===== src/rtl/hazard_ctrl.sv =====
// hazard_ctrl: pipeline hazard controller for a 5-stage RV32I core.
// Tracks a shadow copy of the EX/MEM/WB destination state, detects
// load-use hazards, turns taken branches into IF/ID flushes and
// produces registered forwarding selects for the instruction entering EX.
//
// Ports:
//   clk, rst            clock, asynchronous active-high reset
//   id_valid_i          ID stage holds a real instruction
//   id_opcode_i         7-bit opcode of the ID instruction
//   id_rs1_i/rs2_i/rd_i register IDs of the ID instruction
//   ex_branch_taken_i   branch/jump in EX resolved taken this cycle
//   stall_o             hold PC and IF/ID this cycle
//   flush_ifid_o        bubble into IF/ID at the next edge
//   bubble_idex_o       bubble into ID/EX at the next edge
//   fwd_a_sel_o/b_sel_o operand source for the EX instruction
//                       (00 regfile, 01 MEM result, 10 WB result)
//   stall_cnt_o         saturating count of stall cycles
//   flush_cnt_o         saturating count of flush cycles
module hazard_ctrl #(
  parameter int AWIDTH = 32
) (
  input  logic              clk,
  input  logic              rst,
  input  logic              id_valid_i,
  input  logic [6:0]        id_opcode_i,
  input  logic [4:0]        id_rs1_i,
  input  logic [4:0]        id_rs2_i,
  input  logic [4:0]        id_rd_i,
  input  logic              ex_branch_taken_i,
  output logic              stall_o,
  output logic              flush_ifid_o,
  output logic              bubble_idex_o,
  output logic [1:0]        fwd_a_sel_o,
  output logic [1:0]        fwd_b_sel_o,
  output logic [AWIDTH-1:0] stall_cnt_o,
  output logic [AWIDTH-1:0] flush_cnt_o
);

  localparam logic [6:0] OP_LUI   = 7'b0110111;
  localparam logic [6:0] OP_AUIPC = 7'b0010111;
  localparam logic [6:0] OP_JAL   = 7'b1101111;
  localparam logic [6:0] OP_JALR  = 7'b1100111;
  localparam logic [6:0] OP_B     = 7'b1100011;
  localparam logic [6:0] OP_LOAD  = 7'b0000011;
  localparam logic [6:0] OP_S     = 7'b0100011;
  localparam logic [6:0] OP_I     = 7'b0010011;
  localparam logic [6:0] OP_R     = 7'b0110011;

  localparam logic [AWIDTH-1:0] CNT_MAX = {AWIDTH{1'b1}};
  localparam logic [AWIDTH-1:0] CNT_ONE = {{(AWIDTH-1){1'b0}}, 1'b1};

  typedef struct packed {
    logic       valid;
    logic [4:0] rd;
    logic       writes_rd;
    logic       is_load;
  } stage_t;

  // Forwarding priority: the younger producer (shadow EX, about to be MEM)
  // wins over the older one (shadow MEM, about to be WB).
  function automatic logic [1:0] fwd_sel(input logic used, input logic [4:0] src,
                                         input stage_t ex, input stage_t mem);
    logic [1:0] sel;
    sel = 2'b00;
    if (used && ex.valid && ex.writes_rd && (ex.rd == src)) begin
      sel = 2'b01;
    end else if (used && mem.valid && mem.writes_rd && (mem.rd == src)) begin
      sel = 2'b10;
    end else begin
      sel = 2'b00;
    end
    return sel;
  endfunction

  stage_t ex_st, mem_st, wb_st;
  stage_t id_dec;
  logic   uses_rs1, uses_rs2, writes_rd, is_load, known;
  logic   load_use;
  logic   wb_unused;

  // WB is tracked so the shadow pipe matches the real one; same-cycle WB
  // reads are bypassed inside the register file, so nothing here uses it.
  assign wb_unused = ^wb_st;

  // Decode the ID instruction into source/destination usage flags.
  always_comb begin
    uses_rs1  = 1'b0;
    uses_rs2  = 1'b0;
    writes_rd = 1'b0;
    is_load   = 1'b0;
    known     = 1'b1;
    case (id_opcode_i)
      OP_LUI, OP_AUIPC, OP_JAL: begin
        writes_rd = 1'b1;
      end
      OP_JALR, OP_I: begin
        uses_rs1  = 1'b1;
        writes_rd = 1'b1;
      end
      OP_B, OP_S: begin
        uses_rs1 = 1'b1;
        uses_rs2 = 1'b1;
      end
      OP_LOAD: begin
        uses_rs1  = 1'b1;
        writes_rd = 1'b1;
        is_load   = 1'b1;
      end
      OP_R: begin
        uses_rs1  = 1'b1;
        uses_rs2  = 1'b1;
        writes_rd = 1'b1;
      end
      default: begin
        known = 1'b0;
      end
    endcase
    // Invalid slots and unknown opcodes behave as bubbles; x0 is never a producer.
    if (!id_valid_i || !known) begin
      uses_rs1  = 1'b0;
      uses_rs2  = 1'b0;
      writes_rd = 1'b0;
      is_load   = 1'b0;
    end else if (id_rd_i == 5'd0) begin
      writes_rd = 1'b0;
    end else begin
      writes_rd = writes_rd;
    end
    id_dec = '{valid: id_valid_i & known, rd: id_rd_i, writes_rd: writes_rd, is_load: is_load};
  end

  // Hazard detection; a taken branch overrides a load-use stall.
  always_comb begin
    load_use = ex_st.valid && ex_st.is_load && ex_st.writes_rd &&
               ((uses_rs1 && (id_rs1_i == ex_st.rd)) || (uses_rs2 && (id_rs2_i == ex_st.rd)));
    if (ex_branch_taken_i) begin
      stall_o       = 1'b0;
      flush_ifid_o  = 1'b1;
      bubble_idex_o = 1'b1;
    end else begin
      stall_o       = load_use;
      flush_ifid_o  = 1'b0;
      bubble_idex_o = load_use;
    end
  end

  // Shadow pipeline, registered forward selects and event counters.
  always_ff @(posedge clk or posedge rst) begin
    if (rst) begin
      ex_st       <= '0;
      mem_st      <= '0;
      wb_st       <= '0;
      fwd_a_sel_o <= 2'b00;
      fwd_b_sel_o <= 2'b00;
      stall_cnt_o <= '0;
      flush_cnt_o <= '0;
    end else begin
      wb_st  <= mem_st;
      mem_st <= ex_st;
      if (bubble_idex_o) begin
        ex_st       <= '0;
        fwd_a_sel_o <= 2'b00;
        fwd_b_sel_o <= 2'b00;
      end else begin
        ex_st       <= id_dec;
        fwd_a_sel_o <= fwd_sel(uses_rs1, id_rs1_i, ex_st, mem_st);
        fwd_b_sel_o <= fwd_sel(uses_rs2, id_rs2_i, ex_st, mem_st);
      end
      if (stall_o && (stall_cnt_o != CNT_MAX)) begin
        stall_cnt_o <= stall_cnt_o + CNT_ONE;
      end else begin
        stall_cnt_o <= stall_cnt_o;
      end
      if (flush_ifid_o && (flush_cnt_o != CNT_MAX)) begin
        flush_cnt_o <= flush_cnt_o + CNT_ONE;
      end else begin
        flush_cnt_o <= flush_cnt_o;
      end
    end
  end

endmodule


===== config.mk =====
export PLATFORM = asap7
export DESIGN_NAME = hazard_ctrl
export DESIGN_NICKNAME = d
export VERILOG_FILES = /design/src/rtl/hazard_ctrl.sv
export SDC_FILE = /design/constraint.sdc
export NUM_CORES = 1
export LEC_CHECK = 0
export BUFFER_PORTS_ARGS = -buffer_cell BUFx2_ASAP7_75t_R
export CAP_MARGIN = 15
export CORE_MARGIN = 1
export CORE_UTILIZATION = 50
export CORNER = BC
export DETAILED_ROUTE_END_ITERATION = 8
export PLACE_DENSITY = 0.77
export SKIP_CTS_REPAIR_TIMING = 1
export SYNTH_ARGS = -nofsm -noshare
export SYNTH_HDL_FRONTEND = slang
export SYNTH_SLANG_ARGS = --single-unit

===== constraint.sdc =====
# times in ps, capacitances in fF
create_clock -name clk -period 232 [get_ports clk]
set_input_delay 23.2 -clock clk [delete_from_list [all_inputs] [get_ports clk]]
set_output_delay 23.2 -clock clk [all_outputs]
set_load 1 [all_outputs]

==> flow_summary.toml <==
[status]
status = "complete, but fails checks"
violations = "hold timing, setup timing"

[timing]
fin_crit_ps = 278
period_share_pct = 120
setup_viol = 43
layout_setup_ws_ps = -45.9
finalMaxSlewViolations = 0
rsz0062_at_grt = "yes"
relSlewSlack_pct = 68.2
finalClockSkew_ps = 3.11
hold_viol_final = 2
fmax_mhz = 3600
max_slew.worst_pin.slew_ps = 102
timing.hold.ws_ps = -0.973

[logic_synthesis]
yosysSeqAreaShare_pct = 46.9
synth_cell_types = 33
synth_common_cells = "INVx1 (88), DFFASRHQNx1 (83), XNOR2x2 (44), AND3x1 (27), NOR2x1 (24)"
yosys-top-cells-area = "DFFASRHQNx1 (47%), XNOR2x2 (11%), INVx1 (5.7%), XOR2x2 (4.5%), AND3x1 (3.5%)"
async_flop_share_pct = 100
synth_largest_area_cell = "DFFASRHQNx1"
yosysWarnings = 1
syn_area_um2 = 67.1
yosysMostFrequentCell = "INVx1"
avgSynthCellArea_um2 = 0.151
yosysTopAreaCellShare_pct = 46.9
syn_inst = 445
synth_ff_type = "DFFASRHQNx1"
synth_seq_cells = 83

[power_and_ir_drop]
cellLeakagePower_nw = 59.2
power.density_nw_per_um2 = 12400
vdd_drop_max_mv = 4.24

[route]
drc = 0
drtAntennaViolNets = 0
wl_per_cell_um = 1.78
drt_iter0_markers = 157
num_vias = 5228
via_per_inst = 6.32
drt-total-wl_um = 1470
first_pass_iters = 4

[floorplan]
start_util_pct = 51.2
die_x_um = 13.6
io_pins = 97
dieArea_um2 = 185
die_y_um = 13.6
core-area_um2 = 131
row_count = 42

[flow_run]
cap_viol_max_count = 0

[global_routing]
grt_pass1_vias = 4741
grt_remaining_overflow = 0
grt_max_degree = 38
grt_usage_pct = 9.28
grt_pass1_wl_um = 2170

[cts]
cts_tree = "done"
cts_made_buffers = 9
cts_sinks = 83
cts_root_buf = "BUFx4"
clk_pin_slew_worst_paths_ps = 19
clock_latency_ps = 48
h-tree-depth = 3
clockBufferDepth = 2

[final_layout]
drive_gt1_share_pct = 46.4
insertedDiodeCount = 0
fin_nets = 765
final_cells = 827
areaGrowthSynthToFinish_pct = 39.4

[placed_design]
hpwl_um = 1050
port_buffers = 96
dp.cells = 759
gp_routability_congestion = 0.587

[critical_path]
arrival_ps = 255
critPathKind = "flop to output port"
crit_path_max_fanout = 4
endpoint_kind = "output port"
cp-start-kind = "flop"
cp.required_ps = 209

[hold_path]
hp-class = "input port to asynchronous set/reset pin"
==> per-stage QoR <==
stage,area (um^2),setup WS [ps],utilization (%),power (mW),setup TNS (ps)
3_3_place_gp,84.9,-3.87,64.8,0.798,-7.34
3_5_place_dp,84.9,-10.1,64.8,0.803,-51.7
2_1_floorplan,70.9,-11.1,-,0.698,-182
4_1_cts,86.6,-64.4,66.1,1.15,-248
6_report,93.6,-45.9,71.4,1.16,-862
5_1_grt,93.6,-53.1,71.4,1.20,-1042
==> path summary, 6_finish.rpt <==
check / slack (ps) / cells after the start / start / to
hold reg to reg: 35 / 1 / ex_st[7] / mem_st[7]
hold / removal: -1 / 3 / rst / flush_cnt_o[30]
setup / recovery: -46 / 8 / ex_st[4] / bubble_idex_o
min in group clk: 3 / 3 / id_valid_i / ex_st[1]
max in group asynchronous: 166 / 4 / rst / flush_cnt_o[17]
setup reg to reg: -40 / 11 / ex_st[4] / stall_cnt_o[14]
==> final cells by class <==
cell class / instances / area (um^2)
multi-input cells: 261 / 32.6
fillers: 610 / 37.4
repair buffers: 213 / 17.9
clock buffers: 14 / 1.65
clock inverters: 1 / 0.0729
flip-flops and latches: 83 / 31.5
tie cells: 83 / 3.63
well taps: 84 / 2.45
inverters: 88 / 3.86
==> cell usage in the layout, fill, tap and decap left out, types with 10 or more instances in the layout <==
cell / instances
XNOR2x2: 44
XOR2x2: 19
TIEHIx1: 83
NOR2x1: 23
BUFx6f: 15
INVx1: 87
BUFx2: 112
OR3x1: 20
BUFx3: 88
OR5x1: 13
AND3x1: 19
AND4x2: 10
DFFASRHQNx1: 83
OR4x1: 15
==> cells by family after synthesis <==
| family | synth area share (%) |
|---|---|
| buf+inv | 7.51 |
| flops | 46.9 |
| simple gates | 23.5 |
| compound gates | 4.67 |
| xor+xnor | 17.4 |
| other cells | 0.0651 |
==> flip-flops by register name (all words and copies together), names as in the netlist <==
| name | flops |
|---|---|
| ex_st | 8 |
| flush_cnt_o | 32 |
| fwd_a_sel_o | 2 |
| fwd_b_sel_o | 2 |
| mem_st | 7 |
| stall_cnt_o | 32 |
==> power by group <==
part | switching [mW] | leakage (nW) | internal (mW)
Clock | 0.178 | 1.35 | 0.173
Sequential | 0.0328 | 9.73 | 0.469
Combinational | 0.136 | 48.1 | 0.171
Total | 0.347 | 59.2 | 0.814
==> worst max-delay path, stage by stage, from the launching register on <==
cell and delay [ps]:
DFFASRHQNx1 55, XOR2x2 30, OA211x2 19, AND5x1 26, AO32x1 25, BUFx6f 15, AOI21x1 12, INVx1 10
BUFx3 14
==> layer usage <==
metal,GRT usage (%),routed length (um)
M4,2.90,166
M6,0,0
M3,18.6,755
M5,4.07,65
M7,0,0
M2,20.1,483
Note: power is estimated with default switching activity, not from simulation.
